[src/rtl/issue_scoreboard.sv]
// In-order issue scoreboard: tracks destination registers of in-flight
// instructions and raises a RAW stall for the instruction in decode.
module issue_scoreboard #(
    parameter int DEPTH = 4,
    localparam int CNT_W = $clog2(DEPTH + 1)
) (
    input  logic             clk,
    input  logic             rst,
    input  logic             issue_valid_in,
    input  logic             issue_writes_rd_in,
    input  logic [4:0]       issue_rd_address_in,
    input  logic [4:0]       rs1_address_in,
    input  logic [4:0]       rs2_address_in,
    input  logic             retire_valid_in,
    input  logic [4:0]       retire_rd_address_in,
    input  logic             flush_in,
    output logic             issue_accept_out,
    output logic             stall_out,
    output logic             rs1_busy_out,
    output logic             rs2_busy_out,
    output logic             full_out,
    output logic             empty_out,
    output logic [CNT_W-1:0] inflight_count_out,
    output logic             order_error_out
);

    localparam int PTR_W = (DEPTH > 1) ? $clog2(DEPTH) : 1;

    typedef logic [PTR_W-1:0] ptr_t;
    typedef logic [CNT_W-1:0] cnt_t;

    logic [4:0] rd_q [DEPTH];
    logic [4:0] rd_d [DEPTH];
    ptr_t       head_q, head_d;
    ptr_t       tail_q, tail_d;
    cnt_t       count_q, count_d;
    cnt_t       pending_q [1:31];
    cnt_t       pending_d [1:31];
    logic       order_err_q, order_err_d;

    logic        full;
    logic        empty;
    logic [31:0] pend_nz;
    logic [4:0]  issue_rd;
    logic [4:0]  head_rd;
    logic        accept;
    logic        pop;
    logic        stall;

    function automatic ptr_t ptr_inc(input ptr_t p);
        ptr_inc = (p == ptr_t'(DEPTH - 1)) ? '0 : p + 1'b1;
    endfunction

    assign full     = (count_q == cnt_t'(DEPTH));
    assign empty    = (count_q == '0);
    assign issue_rd = issue_writes_rd_in ? issue_rd_address_in : 5'd0;
    assign head_rd  = rd_q[head_q];

    // x0 is never tracked, so bit 0 of the busy vector stays low.
    always_comb begin
        pend_nz = '0;
        for (int i = 1; i < 32; i++) begin
            pend_nz[i] = |pending_q[i];
        end
    end

    assign rs1_busy_out = pend_nz[rs1_address_in];
    assign rs2_busy_out = pend_nz[rs2_address_in];

    assign stall  = issue_valid_in
                  && (full || rs1_busy_out || rs2_busy_out);
    assign accept = issue_valid_in && !stall && !flush_in;
    assign pop    = retire_valid_in && !empty && !flush_in;

    assign stall_out          = stall;
    assign issue_accept_out   = accept;
    assign full_out           = full;
    assign empty_out          = empty;
    assign inflight_count_out = count_q;
    assign order_error_out    = order_err_q;

    always_comb begin
        rd_d        = rd_q;
        head_d      = head_q;
        tail_d      = tail_q;
        count_d     = count_q;
        pending_d   = pending_q;
        order_err_d = order_err_q;

        if (flush_in) begin
            head_d  = tail_q;
            count_d = '0;
            for (int i = 1; i < 32; i++) begin
                pending_d[i] = '0;
            end
        end else begin
            if (accept) begin
                rd_d[tail_q] = issue_rd;
                tail_d       = ptr_inc(tail_q);
            end
            if (pop) begin
                head_d = ptr_inc(head_q);
            end

            unique case ({accept, pop})
                2'b10:   count_d = count_q + 1'b1;
                2'b01:   count_d = count_q - 1'b1;
                default: count_d = count_q;
            endcase

            // Same-rd issue and retire cancel out in the counter.
            for (int i = 1; i < 32; i++) begin
                unique case ({accept && (issue_rd == i[4:0]),
                              pop && (head_rd == i[4:0])})
                    2'b10:   pending_d[i] = pending_q[i] + 1'b1;
                    2'b01:   pending_d[i] = pending_q[i] - 1'b1;
                    default: pending_d[i] = pending_q[i];
                endcase
            end

            if (retire_valid_in) begin
                if (empty || (retire_rd_address_in != head_rd)) begin
                    order_err_d = 1'b1;
                end
            end
        end
    end

    always_ff @(posedge clk) begin
        if (rst) begin
            for (int i = 0; i < DEPTH; i++) begin
                rd_q[i] <= '0;
            end
            head_q  <= '0;
            tail_q  <= '0;
            count_q <= '0;
            for (int i = 1; i < 32; i++) begin
                pending_q[i] <= '0;
            end
            order_err_q <= 1'b0;
        end else begin
            rd_q        <= rd_d;
            head_q      <= head_d;
            tail_q      <= tail_d;
            count_q     <= count_d;
            pending_q   <= pending_d;
            order_err_q <= order_err_d;
        end
    end

endmodule
[config.mk]
export PLATFORM = asap7
export DESIGN_NAME = issue_scoreboard
export DESIGN_NICKNAME = d
export VERILOG_FILES = /design/src/rtl/issue_scoreboard.sv
export SDC_FILE = /design/constraint.sdc
export NUM_CORES = 1
export LEC_CHECK = 0
export ABC_AREA = 1
export BUFFER_PORTS_ARGS = -buffer_cell BUFx2_ASAP7_75t_R
export CORE_MARGIN = 1
export CORE_UTILIZATION = 50
export CORNER = WC
export DETAILED_ROUTE_END_ITERATION = 8
export GPL_TIMING_DRIVEN = 1
export PLACE_DENSITY = 0.71
export REMOVE_ABC_BUFFERS = 1
export SLEW_MARGIN = 0
export SYNTH_ARGS = -nofsm -noshare
export SYNTH_HDL_FRONTEND = slang
export SYNTH_SLANG_ARGS = --single-unit
[constraint.sdc]
# times in ps, capacitances in fF
create_clock -name clk -period 550 [get_ports clk]
set_clock_uncertainty 5 [all_clocks]
set_input_delay 55 -clock clk [delete_from_list [all_inputs] [get_ports clk]]
set_output_delay 55 -clock clk [all_outputs]
set_load 1 [all_outputs]
[asap7_excerpts/config.mk]
# Some lines of asap7/config.mk
# A value set with ?= is a default, which the design's own settings replace.
export DONT_USE_CELLS          = *x1p*_ASAP7* *xp*_ASAP7*
export DONT_USE_CELLS          += SDF* ICG*
export IO_PLACER_H             ?= M4
export IO_PLACER_V             ?= M5
export MIN_ROUTING_LAYER       ?= M2
export MIN_CLK_ROUTING_LAYER   ?= M4
export MAX_ROUTING_LAYER       ?= M7
[asap7_excerpts/tech.lef]
# Some lines of asap7/lef/asap7_tech_1x_201209.lef
LAYER M1
  TYPE ROUTING ;
  DIRECTION VERTICAL ;
  PITCH 0.036 ;
  WIDTH 0.018 ;
END M1
LAYER M2
  TYPE ROUTING ;
  DIRECTION HORIZONTAL ;
  WIDTH 0.018 ;
  PITCH 0.045 0.036 ;
END M2
LAYER M3
  TYPE ROUTING ;
  DIRECTION VERTICAL ;
  PITCH 0.036 ;
  WIDTH 0.018 ;
END M3
LAYER M4
  TYPE ROUTING ;
  DIRECTION HORIZONTAL ;
  PITCH 0.048 ;
  WIDTH 0.024 ;
END M4
LAYER M5
  TYPE ROUTING ;
  DIRECTION VERTICAL ;
  PITCH 0.048 ;
  WIDTH 0.024 ;
END M5
LAYER M6
  TYPE ROUTING ;
  DIRECTION HORIZONTAL ;
  PITCH 0.064 ;
  WIDTH 0.032 ;
END M6
LAYER M7
  TYPE ROUTING ;
  DIRECTION VERTICAL ;
  PITCH 0.064 ;
  WIDTH 0.032 ;
  TYPE ROUTING ;
  DIRECTION VERTICAL ;
END M7
# Some lines of asap7/lef/asap7sc7p5t_28_R_1x_220121a.lef
SITE asap7sc7p5t
  CLASS CORE ;
  SIZE 0.054 BY 0.270 ;
END asap7sc7p5t
[asap7_excerpts/setRC.tcl]
# Some lines of asap7/setRC.tcl
# Resistance in kohm and capacitance in fF, per um of wire. Final timing uses extracted values instead.
set_layer_rc -layer M2 -resistance 4.62311E-02 -capacitance 1.84542E-01
set_layer_rc -layer M3 -resistance 3.63251E-02 -capacitance 1.53955E-01
set_layer_rc -layer M4 -resistance 2.03083E-02 -capacitance 1.89434E-01
set_layer_rc -layer M5 -resistance 1.93005E-02 -capacitance 1.71593E-01
set_layer_rc -layer M6 -resistance 1.18619E-02 -capacitance 1.76146E-01
set_layer_rc -layer M7 -resistance 1.25311E-02 -capacitance 1.47030E-01
set_wire_rc -signal -resistance 3.23151E-02 -capacitance 1.73323E-01
set_wire_rc -clock -resistance 5.13971E-02 -capacitance 1.44549E-01
[asap7_excerpts/cells.lib]
/* Excerpt of the cell library that the flow read, with its values unchanged. Cells: for some kinds
   of gate, the type with the most instances after synthesis of run 1. It also covers part of the
   worst setup path after layout of run 1. Some of that path's arcs have their delay table, with
   only the index points near the path's slews and loads. Where several tables fit an arc's edges,
   the slowest sets its delay; tables that set no delay on this path are left out. Units and nominal
   conditions, the same in each file, are given once. Everything else is left out. */
/* asap7/lib/NLDM/asap7sc7p5t_AO_RVT_SS_nldm_211120.lib.gz */
library (asap7sc7p5t_AO_RVT_SS_nldm_211120) {
  delay_model : table_lookup;
  capacitive_load_unit (1,ff);
  leakage_power_unit : "1pW";
  time_unit : "1ps";
  voltage_unit : "1V";
  nom_temperature : 100;
  nom_voltage : 0.63;
  operating_conditions (PVT_0P63V_100C) {
    process : 1;
    temperature : 100;
    voltage : 0.63;
  }
  lu_table_template (delay_template_7x7_x1) {
    variable_1 : input_net_transition;
    variable_2 : total_output_net_capacitance;
  }
  cell (AOI21x1_ASAP7_75t_R) {
    area : 0.11664;
    pin (Y) {
      direction : output;
      function : "(!A1 * !B) + (!A2 * !B)";
      timing () {
        related_pin : "A2";
        timing_sense : negative_unate;
        timing_type : combinational;
        cell_fall (delay_template_7x7_x1) {
          index_1 ("20, 40, 80");
          index_2 ("0.72, 1.44, 2.88, 5.76");
          values ( \
            "14.7071, 18.0327, 24.4116, 37.0325", \
            "18.6395, 22.541, 29.6529, 42.3561", \
            "24.4208, 29.4276, 37.9724, 52.5828" \
          );
        }
      }
    }
    pin (A1) {
      direction : input;
      capacitance : 1.02945;
    }
    pin (A2) {
      direction : input;
      capacitance : 0.885352;
    }
    pin (B) {
      direction : input;
      capacitance : 1.06635;
    }
  }
}
/* asap7/lib/NLDM/asap7sc7p5t_INVBUF_RVT_SS_nldm_220122.lib.gz */
library (asap7sc7p5t_INVBUF_RVT_SS_nldm_211120) {
  lu_table_template (delay_template_7x7_x1) {
    variable_1 : input_net_transition;
    variable_2 : total_output_net_capacitance;
  }
  cell (BUFx6f_ASAP7_75t_R) {
    area : 0.1458;
    pin (Y) {
      direction : output;
      function : "A";
      timing () {
        related_pin : "A";
        timing_sense : positive_unate;
        timing_type : combinational;
        cell_fall (delay_template_7x7_x1) {
          index_1 ("10, 20");
          index_2 ("5.76, 11.52");
          values ( \
            "28.6431, 34.2268", \
            "32.1925, 37.8381" \
          );
        }
      }
    }
    pin (A) {
      direction : input;
      capacitance : 1.11924;
    }
  }
  cell (INVx1_ASAP7_75t_R) {
    area : 0.04374;
    leakage_power () {
      value : 707.158;
    }
    pin (Y) {
      direction : output;
      function : "!A";
    }
    pin (A) {
      direction : input;
      capacitance : 0.578766;
    }
  }
}
/* asap7/lib/NLDM/asap7sc7p5t_OA_RVT_SS_nldm_211120.lib.gz */
library (asap7sc7p5t_OA_RVT_SS_nldm_211120) {
  cell (OAI21x1_ASAP7_75t_R) {
    area : 0.11664;
    leakage_power () {
      value : 1909.21;
    }
    pin (Y) {
      direction : output;
      function : "(!A1 * !A2) + (!B)";
    }
    pin (A1) {
      direction : input;
      capacitance : 1.02824;
    }
    pin (A2) {
      direction : input;
      capacitance : 0.874367;
    }
    pin (B) {
      direction : input;
      capacitance : 1.16756;
    }
  }
}
/* asap7/lib/NLDM/asap7sc7p5t_SEQ_RVT_SS_nldm_220123.lib */
library (asap7sc7p5t_SEQ_RVT_SS_nldm_220123) {
  lu_table_template (delay_template_7x7) {
    variable_1 : input_net_transition;
    variable_2 : total_output_net_capacitance;
  }
  cell (DFFHQNx1_ASAP7_75t_R) {
    area : 0.2916;
    leakage_power () {
      value : 3148.24;
    }
    pin (QN) {
      direction : output;
      function : "IQN";
      timing () {
        related_pin : "CLK";
        timing_sense : non_unate;
        timing_type : rising_edge;
        cell_fall (delay_template_7x7) {
          index_1 ("10, 20, 40");
          index_2 ("1.44, 2.88");
          values ( \
            "79.0601, 92.1511", \
            "82.6789, 95.7604", \
            "89.5065, 102.591" \
          );
        }
      }
    }
    pin (CLK) {
      direction : input;
      capacitance : 0.446638;
    }
    pin (D) {
      direction : input;
      capacitance : 0.524726;
    }
    ff (IQN,IQNN) {
      clocked_on : "CLK";
      next_state : "!D";
    }
  }
}
/* asap7/lib/NLDM/asap7sc7p5t_SIMPLE_RVT_SS_nldm_211120.lib.gz */
library (asap7sc7p5t_SIMPLE_RVT_SS_nldm_211120) {
  lu_table_template (delay_template_7x7_x1) {
    variable_1 : input_net_transition;
    variable_2 : total_output_net_capacitance;
  }
  cell (NAND2x1_ASAP7_75t_R) {
    area : 0.08748;
    leakage_power () {
      value : 1019.9;
    }
    pin (Y) {
      direction : output;
      function : "(!A) + (!B)";
      timing () {
        related_pin : "A";
        timing_sense : negative_unate;
        timing_type : combinational;
        cell_rise (delay_template_7x7_x1) {
          index_1 ("5, 10, 20, 40, 80");
          index_2 ("0.72, 1.44, 2.88");
          values ( \
            "15.0962, 19.883, 29.2549", \
            "16.7544, 21.5823, 30.9931", \
            "20.3222, 25.1208, 34.5319", \
            "27.0473, 32.5429, 42.1174", \
            "36.5192, 44.0199, 56.3233" \
          );
        }
      }
    }
    pin (A) {
      direction : input;
      capacitance : 0.924899;
    }
    pin (B) {
      direction : input;
      capacitance : 0.924444;
    }
  }
  cell (NOR2x1_ASAP7_75t_R) {
    area : 0.08748;
    leakage_power () {
      value : 1352.53;
    }
    pin (Y) {
      direction : output;
      function : "(!A * !B)";
    }
    pin (A) {
      direction : input;
      capacitance : 0.940205;
    }
    pin (B) {
      direction : input;
      capacitance : 0.955654;
    }
  }
  cell (NOR3x2_ASAP7_75t_R) {
    area : 0.2916;
    pin (Y) {
      direction : output;
      function : "(!A * !B * !C)";
      timing () {
        related_pin : "C";
        timing_sense : negative_unate;
        timing_type : combinational;
        cell_fall (delay_template_7x7_x1) {
          index_1 ("40, 80, 160");
          index_2 ("1.44, 2.88");
          values ( \
            "28.7458, 32.8312", \
            "39.8895, 45.4417", \
            "56.3243, 63.8" \
          );
        }
      }
    }
    pin (A) {
      direction : input;
      capacitance : 2.50344;
    }
    pin (B) {
      direction : input;
      capacitance : 2.43679;
    }
    pin (C) {
      direction : input;
      capacitance : 2.24021;
    }
  }
  cell (XOR2x2_ASAP7_75t_R) {
    area : 0.16038;
    pin (Y) {
      direction : output;
      function : "(A * !B) + (!A * B)";
      timing () {
        related_pin : "A";
        timing_sense : negative_unate;
        timing_type : combinational;
        when : "B";
        cell_rise (delay_template_7x7_x1) {
          index_1 ("40, 80, 160");
          index_2 ("1.44, 2.88");
          values ( \
            "58.6494, 64.6361", \
            "67.591, 73.5733", \
            "80.065, 86.0556" \
          );
        }
      }
    }
    pin (A) {
      direction : input;
      capacitance : 0.847255;
    }
    pin (B) {
      direction : input;
      capacitance : 0.901156;
    }
  }
}
The excerpt's cells in the synthesized netlist of run 1
{"cell_type": "INVx1", "n": 197, "total_area_um2": 8.617}
{"cell_type": "NAND2x1", "n": 193, "total_area_um2": 16.884}
{"cell_type": "NOR2x1", "n": 165, "total_area_um2": 14.434}
{"cell_type": "OAI21x1", "n": 123, "total_area_um2": 14.347}
{"cell_type": "DFFHQNx1", "n": 121, "total_area_um2": 35.284}
{"cell_type": "AOI21x1", "n": 97, "total_area_um2": 11.314}
{"cell_type": "XOR2x2", "n": 24, "total_area_um2": 3.849}
{"cell_type": "BUFx6f", "n": 8, "total_area_um2": 1.166}
{"cell_type": "NOR3x2", "n": 1, "total_area_um2": 0.292}
{"cell_type": "other types (34)", "n": 446, "total_area_um2": 48.551}
{"cell_type": "all cells", "n": 1375, "total_area_um2": 154.738}

Slew, load and delay along the final worst setup path of run 1
Extracted parasitics: loads include the wires, and delays are computed at the effective capacitance, not at the whole load.
{"block": "layout_launch", "path_kind": "register to register", "launch_clk_at_ps": 126.6}
{"cell_type": "DFFHQNx1", "pins": "CLK to QN", "edge_in_out": "rise to fall", "input_wire_delay_ps": 0.0, "input_slew_ps": 23.1, "load_fF": 1.55, "arc_delay_ps": 84.6}
{"cell_type": "NAND2x1", "pins": "A to Y", "edge_in_out": "fall to rise", "input_wire_delay_ps": 0.1, "input_slew_ps": 41.2, "load_fF": 2.78, "arc_delay_ps": 41.7}
{"cell_type": "NOR2x2", "pins": "A to Y", "edge_in_out": "rise to fall", "input_wire_delay_ps": 0.5, "input_slew_ps": 53.9, "load_fF": 4.01, "arc_delay_ps": 34.9}
{"cell_type": "AOI21x1", "pins": "A1 to Y", "edge_in_out": "fall to rise", "input_wire_delay_ps": 1.1, "input_slew_ps": 37.0, "load_fF": 1.03, "arc_delay_ps": 23.4}
{"cell_type": "NAND2x1", "pins": "A to Y", "edge_in_out": "rise to fall", "input_wire_delay_ps": 0.1, "input_slew_ps": 27.8, "load_fF": 1.55, "arc_delay_ps": 20.2}
{"cell_type": "INVx1", "pins": "A to Y", "edge_in_out": "fall to rise", "input_wire_delay_ps": 0.3, "input_slew_ps": 22.4, "load_fF": 1.18, "arc_delay_ps": 19.0}
{"cell_type": "NAND2x1", "pins": "A to Y", "edge_in_out": "rise to fall", "input_wire_delay_ps": 0.1, "input_slew_ps": 23.4, "load_fF": 1.10, "arc_delay_ps": 17.1}
{"cell_type": "NAND2x1", "pins": "A to Y", "edge_in_out": "fall to rise", "input_wire_delay_ps": 0.1, "input_slew_ps": 19.6, "load_fF": 1.25, "arc_delay_ps": 23.6}
{"cell_type": "AOI21x1", "pins": "A2 to Y", "edge_in_out": "rise to fall", "input_wire_delay_ps": 0.2, "input_slew_ps": 28.7, "load_fF": 1.75, "arc_delay_ps": 21.4}
{"cell_type": "OAI21x1", "pins": "A1 to Y", "edge_in_out": "fall to rise", "input_wire_delay_ps": 0.2, "input_slew_ps": 27.3, "load_fF": 4.38, "arc_delay_ps": 45.1}
{"cell_type": "NOR3x2", "pins": "C to Y", "edge_in_out": "rise to fall", "input_wire_delay_ps": 0.6, "input_slew_ps": 75.2, "load_fF": 2.15, "arc_delay_ps": 41.1}
{"cell_type": "BUFx3", "pins": "A to Y", "edge_in_out": "fall to fall", "input_wire_delay_ps": 0.2, "input_slew_ps": 38.5, "load_fF": 1.28, "arc_delay_ps": 36.1}
{"cell_type": "BUFx6f", "pins": "A to Y", "edge_in_out": "fall to fall", "input_wire_delay_ps": 0.1, "input_slew_ps": 12.5, "load_fF": 9.05, "arc_delay_ps": 32.1}
{"cell_type": "NAND2x2", "pins": "B to Y", "edge_in_out": "fall to rise", "input_wire_delay_ps": 1.8, "input_slew_ps": 24.5, "load_fF": 7.07, "arc_delay_ps": 37.5}
{"cell_type": "OAI21x1", "pins": "A1 to Y", "edge_in_out": "rise to fall", "input_wire_delay_ps": 1.1, "input_slew_ps": 77.9, "load_fF": 4.75, "arc_delay_ps": 46.1}
{"cell_type": "XOR2x2", "pins": "A to Y", "edge_in_out": "fall to rise", "input_wire_delay_ps": 0.7, "input_slew_ps": 60.5, "load_fF": 1.00, "arc_delay_ps": 61.4}
{"cell_type": "NAND2x1", "pins": "B to Y", "edge_in_out": "rise to fall", "input_wire_delay_ps": 0.1, "input_slew_ps": 18.0, "load_fF": 0.95, "arc_delay_ps": 14.2}
{"cell_type": "AOI21x1", "pins": "A2 to Y", "edge_in_out": "fall to rise", "input_wire_delay_ps": 0.1, "input_slew_ps": 15.3, "load_fF": 0.62, "arc_delay_ps": 16.9}
{"block": "layout_path_end", "arrival_time_ps": 750.5, "required_time_ps": 647.9, "setup_slack_ps": -102.6}

==> run_results.csv, run 1 <==
group,metric,value,unit
yosys,netlist_area,154.7,um2
drt,drtAntennaViolNets,0,
cells_and_area,regArea,35.28,um2
timing,worstMarginPinSlew,320.7,ps
critical_path,r2r-start,"pending_q[31]",
clock_network,cts_tree,"built",
clock_network,numCtsBuffers,17,
global_routing,grt_max_degree,49,
power,vdd_ir_drop_max,1.465,mV
timing,fin_ws,-102.6,ps
hold_path,min_to,"order_error_out",
critical_path,crit_path_max_fanout,6,
critical_path,cp_num_buf_inv,3,
drt,drt-total-wl,3566,um
hold_path,whs_path_depth,3,
timing,setup_violations,122,
critical_path,r2r_end,"pending_q[61]",
cells_and_area,mostFrequentLayoutCells,"BUFx2, INVx1, NAND2x1",
yosys,synth_warnings,1,
clock_network,cts_root_buf,"BUFx4",
hold_path,hold_path.class,"input pin to flop",
cells_and_area,antenna_cells,0,
critical_path,crit_required,648,ps
global_routing,first_global_vias,11810,
drt,drc,0,
timing,rsz0062_at_grt,"true",
timing,hold_viol,0,
critical_path,crit_slowest_cell,"DFFHQNx1",
drt,vias,12480,
drt,via_per_inst,6.633,
critical_path,cp-end-kind,"flop",
critical_path,cp-startpoint,"pending_q[31]",
critical_path,crit_type,"flop to flop",
cells_and_area,layout-drive-gt1-share,0.4199,
yosys,synthArstFlopShare,0,
timing,fmax,1532,MHz
critical_path,r2r_cells,17,
cells_and_area,final_common_cell,"BUFx2",
clock_network,cts_num_sinks,121,
yosys,netlist-cell-type-count,43,
cells_and_area,synthToLayoutAreaGrowth,29.32,%
drt,routedWlPerCell,1.896,um
clock_network,cts.clk_slew.worst_paths,23,ps
hold_path,min_from,"rst",
critical_path,crit_chain,"NAND2x1 > NOR2x2 > AOI21x1 > NAND2x1 > INVx1 > NAND2x1 > NAND2x1 > AOI21x1 > OAI21x1 > NOR3x2 > BUFx3 > BUFx6f > NAND2x2 > OAI21x1 > XOR2x2 > NAND2x1 > AOI21x1",
cells_and_area,finalNetCount,1766,
place,place_area,179.7,um2
yosys,ys_ff_latch,121,
cells_and_area,fillCellCount,1493,
critical_path,critPathMaxStageDelay,85,ps
cells_and_area,multi_input_area,110.1,um2
yosys,synthCells,1375,
critical_path,startpoint_type,"flop",
drt,drt_iter0_markers,145,
place,place_congestion,0.6146,
critical_path,cp_top_family,"simple AND/OR/NAND/NOR gates",
floorplanning,dieArea,383.8,um2
place,numPortBuffers,35,
run_status,violations,"max-slew violations, negative setup slack",
place,dpl.hpwl,2673,um
run_status,status,"complete, but fails checks",
cells_and_area,final_area,200.1,um2
floorplanning,rows,64,
timing,finalCriticalPeriod,652.6,ps
critical_path,reg2reg_slack,-103,ps
floorplanning,core_area,303.3,um2
clock_network,clock_latency,128,ps
place,post-place-ws,-109.9,ps
cells_and_area,fin_util,0.6599,
yosys,ys_seq_area_frac,0.2280,
timing,tns,-8520,ps
yosys,synth.avg_cell_area,0.1125,um2
floorplanning,initial_core_util,0.5102,
clock_network,clk_path_buf_depth,2,
run,max_cap_viol_count,0,
power,p_leak,3047,nW
timing,finalCritPeriodShare,1.186,
critical_path,cp.arrival,751,ps
power,p_per_area,2627,nW/um2
clock_network,htree_levels,4,
critical_path,path_common_cell,"NAND2x1",
floorplanning,dieWidth,19.59,um
floorplanning,io_pins,36,
global_routing,grt_pass1_wl,5682,um
timing,maxSlewViolCount,3,
drt,drt_pass1_iterations,4,
timing,slew_headroom,-0.002146,
global_routing,grtUsageTotal,0.1156,
floorplanning,fp.dieH,19.59,um
global_routing,gr-total-overflow,0,
yosys,synth_ff_type,"DFFHQNx1",
==> cells in the mapped netlist (3+ instances only) <==
library cell | number | share of area
NAND3x1 | 58 | 0.060
OR3x1 | 10 | 0.0057
NOR2x1 | 165 | 0.093
OAI22x1 | 3 | 0.0028
XOR2x2 | 24 | 0.025
AOI211x1 | 5 | 0.0057
NOR3x1 | 15 | 0.016
NAND2x2 | 6 | 0.0057
BUFx3 | 4 | 0.0023
INVx2 | 3 | 0.0011
OA211x2 | 16 | 0.012
BUFx6f | 8 | 0.0075
DFFHQNx1 | 121 | 0.23
AND3x1 | 72 | 0.041
BUFx12f | 4 | 0.0068
AOI21x1 | 97 | 0.073
XNOR2x2 | 9 | 0.0093
BUFx2 | 33 | 0.016
OA21x2 | 35 | 0.023
OR2x2 | 22 | 0.012
OAI21x1 | 123 | 0.093
INVx1 | 197 | 0.056
AND2x2 | 94 | 0.053
AO21x1 | 34 | 0.019
NOR2x2 | 5 | 0.0047
NAND2x1 | 193 | 0.11
==> routing by layer <==
| layer | GRT usage | vias up | wire (um) |
|---|---|---|---|
| M5 | 0.02054 | 0 | 44 |
| M1 | - | 5091 | - |
| M2 | 0.2716 | 6756 | 1349 |
| M3 | 0.2384 | 578 | 1798 |
| M7 | 0 | - | 0 |
| M6 | 0 | 0 | 0 |
| M4 | 0.02830 | 52 | 374 |
==> cell families after synthesis <==
kind of cell / share of synthesized area
simple gates: 0.4088
compound gates: 0.2309
buf+inv: 0.09686
flops: 0.2280
xor+xnor: 0.03533
==> where the power goes <==
part,total (W),switching [W],internal (W)
Sequential,0.000208,0.000000779,0.000207
Clock,0.000230,0.0000921,0.000138
Combinational,0.0000876,0.0000486,0.0000364
Total,0.000526,0.000141,0.000381
==> stage by stage <==
stage                     hold WS (ps)  instances   power, W
after floorplan                  41.32       1322  0.0002626
after global placement           75.32       1780  0.0002902
after detailed placement         76.75       1780  0.0002908
after CTS                       0.7475       1863  0.0005245
after global routing             2.964       1881  0.0005398
final                            11.69       1881  0.0005257
==> layout make-up <==
class | count | share of cell area
clock inverters | 8 | 0.003497
inverters | 204 | 0.04903
clock buffers | 24 | 0.02251
flip-flops and latches | 121 | 0.1763
repair buffers | 399 | 0.1796
well taps | 128 | 0.01865
multi-input cells | 997 | 0.5504
==> worst max path at each step <==
stage                        to  cells after the start
6_report          pending_q[61]                     17
5_1_grt               stall_out                     14
4_1_cts        issue_accept_out                     13
3_5_place_dp      pending_q[48]                     18
3_3_place_gp      pending_q[48]                     17
2_1_floorplan      pending_q[1]                      4
==> flip-flops by register name, indices dropped and copies added, names as in the netlist <==
| name | flops |
|---|---|
| order_error_out | 1 |
| head_q | 2 |
| tail_q | 2 |
| rd_q | 20 |
| inflight_count_out | 3 |
| pending_q | 93 |
==> tightest hold or removal path: stages <==
cell	delay [ps]
BUFx2	23
BUFx2	59
AOI21x1	23
==> repair_timing <==
| item | in CTS | in global routing |
|---|---|---|
| setup buffers | 47 | 23 |
| hold buffers | 3 | 2 |
| setup endpoints to repair | 122 | 122 |
| resized for setup | 145 | 78 |
| pin swaps | 120 | 114 |
| endpoints found under the hold margin | 4 | 3 |
| cloned | 3 | 0 |
(Power assumes the default switching activity.)
==> run 2, diff against run 1 <==
--- a/config.mk
+++ b/config.mk
@@ -5,13 +5,15 @@
 export SDC_FILE = /design/constraint.sdc
 export NUM_CORES = 1
 export LEC_CHECK = 0
-export ABC_AREA = 1
+export ABC_AREA = 0
 export BUFFER_PORTS_ARGS = -buffer_cell BUFx2_ASAP7_75t_R
+export CORE_ASPECT_RATIO = 0.8
 export CORE_MARGIN = 1
 export CORE_UTILIZATION = 50
 export CORNER = WC
 export DETAILED_ROUTE_END_ITERATION = 8
 export GPL_TIMING_DRIVEN = 1
+export MAX_ROUTING_LAYER = M5
 export PLACE_DENSITY = 0.71
 export REMOVE_ABC_BUFFERS = 1
 export SLEW_MARGIN = 0
==> run 2 against run 1 <==
  * The run ends with negative setup slack unresolved
  * Register-to-register slack got worse by 14 ps
  * Clock-buffer cell count is 1 lower
  * Final cell count fell by 14%
  * Sequential share of layout area rose by 2.2 points
  * Setup slack lost 24 ps
  * Synthesized cell count shrank 15%
  * Non-clock buffer count is 18 lower
  * Routed wire length is 4.0% higher
  * Combinational power grew 12%
  * Critical endpoint is now stall_out
  * Largest cell class unchanged
==> run_results.csv, run 2 <==
group,metric,value,unit
critical_path,critical_path_depth,10,
cells_and_area,fin_util,0.6605,
cells_and_area,regMostFlops,"pending_q",
global_routing,grtUsageTotal,0.1707,
critical_path,crit_path_max_fanout,2,
timing,slew_headroom,0.3612,
critical_path,reg2reg_slack,-116,ps
timing,fin_ws,-126.5,ps
cells_and_area,final_area,177.8,um2
hold_path,whs_path_depth,3,
critical_path,r2r_end,"pending_q[11]",
clock_network,cts_root_buf,"BUFx4",
cells_and_area,final_common_cell,"BUFx2",
place,place_congestion,0.6452,
cells_and_area,layout-drive-gt1-share,0.4618,
yosys,synthArstFlopShare,0,
clock_network,clk_path_buf_depth,2,
critical_path,r2r_cells,12,
power,vdd_ir_drop_max,1.694,mV
run_status,violations,"negative setup slack",
yosys,yosysMostFrequentCell,"AND3x1",
clock_network,clock_latency,126,ps
drt,drt-total-wl,3709,um
timing,rsz0062_at_grt,"true",
timing,maxSlewViolCount,0,
clock_network,numCtsBuffers,17,
place,place_area,158.5,um2
timing,finalCritPeriodShare,1.230,
timing,hold_viol,0,
hold_path,min_to,"rd_q[16]",
yosys,netlist-cell-type-count,37,
yosys,synth.avg_cell_area,0.1179,um2
cells_and_area,largest_reg_flops,93,
cells_and_area,finalNetCount,1519,
global_routing,grt_pass1_wl,5692,um
hold_path,min_from,"issue_rd_address_in[1]",
clock_network,cts_num_sinks,121,
critical_path,startpoint_type,"flop",
yosys,netlist_area,137.0,um2
critical_path,crit_type,"flop to output port",
cells_and_area,synthToLayoutAreaGrowth,29.79,%
yosys,synth_area_leader_cell,"DFFHQNx1",
yosys,synth_warnings,1,
drt,via_per_inst,7.701,
yosys,ys_top_cells_by_area,"DFFHQNx1, AND3x1, AND2x2",
yosys,synth_ff_type,"DFFHQNx1",
floorplanning,dieWidth,20.51,um
hold_path,hold_path.class,"input pin to flop",
floorplanning,io_pins,36,
floorplanning,fp.dieH,16.81,um
clock_network,cts_tree,"built",
critical_path,r2r-start,"pending_q[12]",
critical_path,cp-end-kind,"output port",
critical_path,cp_num_buf_inv,2,
critical_path,crit_slowest_cell,"DFFHQNx1",
yosys,ys_ff_latch,121,
power,p_leak,2873,nW
drt,drt_pass1_iterations,4,
cells_and_area,mostFrequentLayoutCells,"BUFx2, DFFHQNx1, AND3x1",
floorplanning,core_area,269.3,um2
clock_network,cts.clk_slew.worst_paths,23,ps
timing,setup_violations,122,
place,dpl.hpwl,2530,um
cells_and_area,antenna_cells,0,
clock_network,htree_levels,4,
yosys,synthCells,1162,
critical_path,crit_chain,"AND4x1 > AOI211x1 > OR4x1 > AND2x2 > OA211x2 > BUFx6f > OR2x6 > OR3x1 > AND2x2 > BUFx3",
drt,routedWlPerCell,2.299,um
run,max_cap_viol_count,0,
run_status,status,"complete, but fails checks",
floorplanning,initial_core_util,0.5089,
critical_path,cp-startpoint,"pending_q[12]",
critical_path,critPathMaxStageDelay,88,ps
yosys,yosysTopAreaCellShare,0.2575,
global_routing,gr-total-overflow,0,
drt,drtAntennaViolNets,0,
timing,fmax,1478,MHz
critical_path,cp_top_family,"simple AND/OR/NAND/NOR gates",
critical_path,path_common_cell,"AND2x2",
global_routing,first_global_vias,11100,
yosys,ys_seq_area_frac,0.2575,
critical_path,cp.arrival,617,ps
power,p_per_area,3109,nW/um2
drt,drc,0,
global_routing,grt_max_degree,64,
drt,drt_iter0_markers,264,
floorplanning,dieArea,344.7,um2
timing,finalCriticalPeriod,676.5,ps
yosys,ys_top_cells_by_count,"AND3x1, DFFHQNx1, AND2x2, INVx1, NAND2x1",
floorplanning,rows,54,
critical_path,crit_required,490,ps
drt,vias,12420,
timing,worstMarginPinSlew,204.4,ps
place,numPortBuffers,35,
run 2: changes by cell type after synthesis, sizes merged, moves of 33 or more:
cell and change:
AOI21 -49, NAND2 -110, NAND3 -51, AND4 +54, NOR2 -138, OAI21 -67, OR4 +40, OR3 +33
OR5 +33, AND3 +50, INV -106, XNOR2 +35
run 2: cells by family (layout without fill, tap and decap cells):
logic type | Yosys count | in the layout | synth area share
compound gates | 258 | 258 | 0.2208
flops | 121 | 121 | 0.2575
buf+inv | 167 | 509 | 0.07172
xor+xnor | 58 | 58 | 0.06810
simple gates | 558 | 559 | 0.3819
run 2: report_power, final:
group / internal [W] / switching, W
combinational: 0.0000495 / 0.0000457
sequential: 0.000207 / 0.000000968
clock: 0.000154 / 0.0000929
run 2: worst register-to-register path: cells and delay by family (launching register included):
| family | cells | stage delay, ps |
|---|---|---|
| AOI/OAI and AO/OA | 4 | 137 |
| DFF | 1 | 88 |
| and+or+nand+nor | 5 | 321 |
| buffers and inverters | 3 | 93 |
run 2: layout make-up:
| cell class | count | area, um2 |
|---|---|---|
| Clock buffer | 23 | 4.972 |
| Clock inverter | 8 | 0.6124 |
| Fill cell | 1344 | 91.42 |
| Inverter | 97 | 4.272 |
| Multi-Input combinational cell | 875 | 92.93 |
| Sequential cell | 121 | 35.28 |
| Tap cell | 108 | 3.149 |
| Timing Repair Buffer | 381 | 36.63 |
run 2: worst max path at each step:
stage / endpoint
after detailed placement: pending_q[56]
final: stall_out
after global routing: stall_out
after CTS: stall_out
after global placement: pending_q[56]
after floorplan: rd_q[10]
run 2: metal layers:
| metal | routed length (um) | up-vias | GRT usage |
|---|---|---|---|
| M3 | 1761 | 829 | 0.2546 |
| M1 | - | 4814 | - |
| M2 | 1413 | 6730 | 0.3294 |
| M4 | 482 | 48 | 0.03322 |
| M6 | 0 | 0 | - |
| M5 | 52 | 0 | 0.02021 |
| M7 | 0 | - | - |
run 2: through the flow:
step / setup WS [ps] / hold slack [ps] / power (W) / cells / setup TNS [ps]
floorplan: -540.4 / 41.32 / 0.0002565 / 1092 / -38654
global placement: -92.73 / 81.16 / 0.0002828 / 1508 / -7111
detailed placement: -98.26 / 80.77 / 0.0002833 / 1508 / -7827
CTS: -135.4 / 0.9693 / 0.0005482 / 1601 / -9615
global route: -149.8 / 1.063 / 0.0005633 / 1613 / -12573
finish: -126.5 / 6.899 / 0.0005530 / 1613 / -10871
run 2: what timing repair did:
item,4_1_cts,5_1_grt
setup endpoints to repair,122,122
gates resized for setup,147,48
pin swaps,95,71
cloned,17,0
hold endpoints to repair,7,0
setup buffers,41,18
hold buffers,5,0
==> run 3, diff against run 2 <==
--- a/config.mk
+++ b/config.mk
@@ -14,7 +14,8 @@
 export DETAILED_ROUTE_END_ITERATION = 8
 export GPL_TIMING_DRIVEN = 1
 export MAX_ROUTING_LAYER = M5
-export PLACE_DENSITY = 0.71
+export PLACE_DENSITY = 0.69
+export RECOVER_POWER = 25
 export REMOVE_ABC_BUFFERS = 1
 export SLEW_MARGIN = 0
 export SYNTH_ARGS = -nofsm -noshare
==> constraint.sdc (replaced) <==
# times in ps, capacitances in fF
create_clock -name clk -period 630 [get_ports clk]
set_clock_uncertainty 5 [all_clocks]
set_input_delay 63 -clock clk [delete_from_list [all_inputs] [get_ports clk]]
set_output_delay 63 -clock clk [all_outputs]
set_load 1 [all_outputs]
==> run 3 against run 2 <==
  * Routed wire length is 3.2% lower
  * Power is 8.6% lower
  * Largest power group unchanged
  * Utilization is 3.3 points lower
  * Via count is 5.1% lower
  * Sequential share of layout area is 1.1 points higher
  * The run still ends with negative setup slack unresolved
  * First-iteration DRC count is 14% higher
  * Sequential power is 12% lower
  * Hold slack better by 2.8 ps
  * Flip-flop and latch count stayed put
  * Global-route usage is 1.4 points lower
  * Non-clock buffer count is 121 lower
  * Clock power hardly changed
==> run_results.csv, run 3 (synthesis results as in run 2) <==
group,metric,value,unit
run_status,status,"complete, but fails checks",
run_status,violations,"negative setup slack",
clock_network,cts_tree,"built",
clock_network,cts_num_sinks,121,
timing,rsz0062_at_grt,"true",
critical_path,path_common_cell,"AND2x2",
cells_and_area,final_cells,1491,
cells_and_area,layout-drive-gt1-share,0.4150,
global_routing,grtUsageTotal,0.1567,
critical_path,cp-end-kind,"output port",
cells_and_area,finalNetCount,1397,
drt,drt-total-wl,3591,um
drt,drt_iter0_markers,301,
drt,drtAntennaViolNets,0,
clock_network,cts.clk_slew.worst_paths,24,ps
global_routing,grt_max_degree,66,
critical_path,crit_slowest_cell,"DFFHQNx1",
power,swShare,0.2485,
power,p_sw,0.0001257,W
critical_path,startpoint_type,"flop",
global_routing,gr-total-overflow,0,
cells_and_area,regMostFlops,"pending_q",
timing,maxSlewViolCount,0,
cells_and_area,mostFrequentLayoutCells,"BUFx2, DFFHQNx1, AND3x1",
floorplanning,initial_core_util,0.5089,
run,max_cap_viol_count,0,
drt,drt_pass1_iterations,4,
clock_network,cts_root_buf,"BUFx4",
critical_path,crit_chain,"AND4x1 > AOI211x1 > OR4x1 > AND2x2 > OA211x2 > BUFx6f > OR2x6 > OR3x1 > AND2x2 > BUFx3",
floorplanning,rows,54,
timing,fin_ws,-63.07,ps
place,post-place-ws,-30.92,ps
timing,slew_headroom,0.2915,
drt,vias,11790,
global_routing,grt_busiest_layer,"M2",
timing,tns,-1101,ps
cells_and_area,fillCellCount,1357,
power,clock_power_share,0.484,
cells_and_area,final_common_cell,"BUFx2",
global_routing,grtUsagem4,0.03633,
power,vdd_ir_drop_max,1.955,mV
timing,finalCritPeriodShare,1.100,
clock_network,htree_levels,4,
place,place_congestion,0.6832,
cells_and_area,largest_reg_flops,93,
cells_and_area,synthToLayoutAreaGrowth,23.22,%
global_routing,use_m2,0.2923,
critical_path,crit_type,"flop to output port",
hold_path,hold_path.class,"input pin to flop",
floorplanning,dieWidth,20.51,um
floorplanning,fp.dieH,16.81,um
place,place_inst,1411,
clock_network,clock_latency,128,ps
critical_path,crit_path_max_fanout,2,
clock_network,numCtsBuffers,17,
power,seqPwrFrac,0.359,
global_routing,grt.m3_usage,0.2352,
floorplanning,core_area,269.3,um2
power,comb_power_share,0.156,
power,p_per_area,2995,nW/um2
drt,via_per_inst,7.905,
critical_path,critPathMaxStageDelay,85,ps
critical_path,cp.arrival,625,ps
timing,finalCriticalPeriod,693.1,ps
global_routing,first_global_vias,10320,
timing,setup_violations,66,
place,numPortBuffers,35,
cells_and_area,antenna_cells,0,
timing,hold_viol,0,
critical_path,crit_required,562,ps
place,dpl.hpwl,2423,um
cells_and_area,fin_util,0.6270,
timing,worstMarginPinSlew,226.7,ps
global_routing,grt_pass1_wl,5247,um
floorplanning,io_pins,36,
clock_network,clk_path_buf_depth,2,
drt,drc,0,
power,p_leak,2635,nW
floorplanning,dieArea,344.7,um2
timing,timing.hold.ws,9.730,ps
timing,fmax,1443,MHz
drt,routedWlPerCell,2.408,um
power,internal_power,0.0003774,W
run 3: changes by cell type in the layout (fill, tap and decap cells not counted), moves of 4 or more:
cell,delta
BUFx2,-91
BUFx12f,-5
BUFx6f,-4
INVx3,-6
BUFx3,-25
run 3: power by group through the flow:
stage	Clock [W]	Combinational [W]	Sequential (W)
after floorplan	0	0.0000358	0.000188
after global placement	0	0.0000578	0.000188
after detailed placement	0	0.0000581	0.000188
after CTS	0.000245	0.0000641	0.000182
after global routing	0.000251	0.0000815	0.000182
final	0.000245	0.0000791	0.000182
run 3: final timing paths:
kind / cells after the start / endpoint / start / slack (ps)
max reg2reg: 13 / pending_q[13] / pending_q[23] / -46
max: 10 / stall_out / pending_q[13] / -63
min reg2reg: 1 / rd_q[6] / rd_q[6] / 84
min: 3 / tail_q[1] / rst / 10
run 3: critical path: cells and delay by family, from the launching register on:
kind / cells / cell delay [ps]
buf+inv: 2 / 58
flops: 1 / 85
compound gates: 2 / 85
simple gates: 6 / 269
run 3: metrics by stage:
step / total power [W] / area, um2
floorplan: 0.0002242 / 131.5
global placement: 0.0002456 / 151.4
detailed placement: 0.0002459 / 151.4
CTS: 0.0004904 / 161.0
global route: 0.0005142 / 168.8
finish: 0.0005057 / 168.8
run 3: final cells by class:
| class | count | area, um2 | area share |
|---|---|---|---|
| clock buffers | 24 | 5.730 | 0.03394 |
| clock inverters | 7 | 0.9040 | 0.005354 |
| inverters | 97 | 4.287 | 0.02539 |
| multi-input cells | 874 | 92.90 | 0.5503 |
| flip-flops and latches | 121 | 35.28 | 0.2090 |
| well taps | 108 | 3.149 | 0.01865 |
| repair buffers | 260 | 26.58 | 0.1574 |
run 3: per-layer routing:
layer / vias up / wire length [um]
M1: 4567 / -
M2: 6371 / 1384
M3: 786 / 1712
M4: 63 / 430
M5: 0 / 64
M6: 0 / 0
M7: - / 0
run 3: repair_timing:
| item | CTS | global route |
|---|---|---|
| gates resized for setup | 44 | 99 |
| hold endpoints to repair | 6 | 0 |
| setup endpoints to repair | 16 | 102 |
| pin swaps | 57 | 89 |
| hold buffers | 2 | 0 |
| cloned | 2 | 15 |
| setup buffers | 14 | 19 |
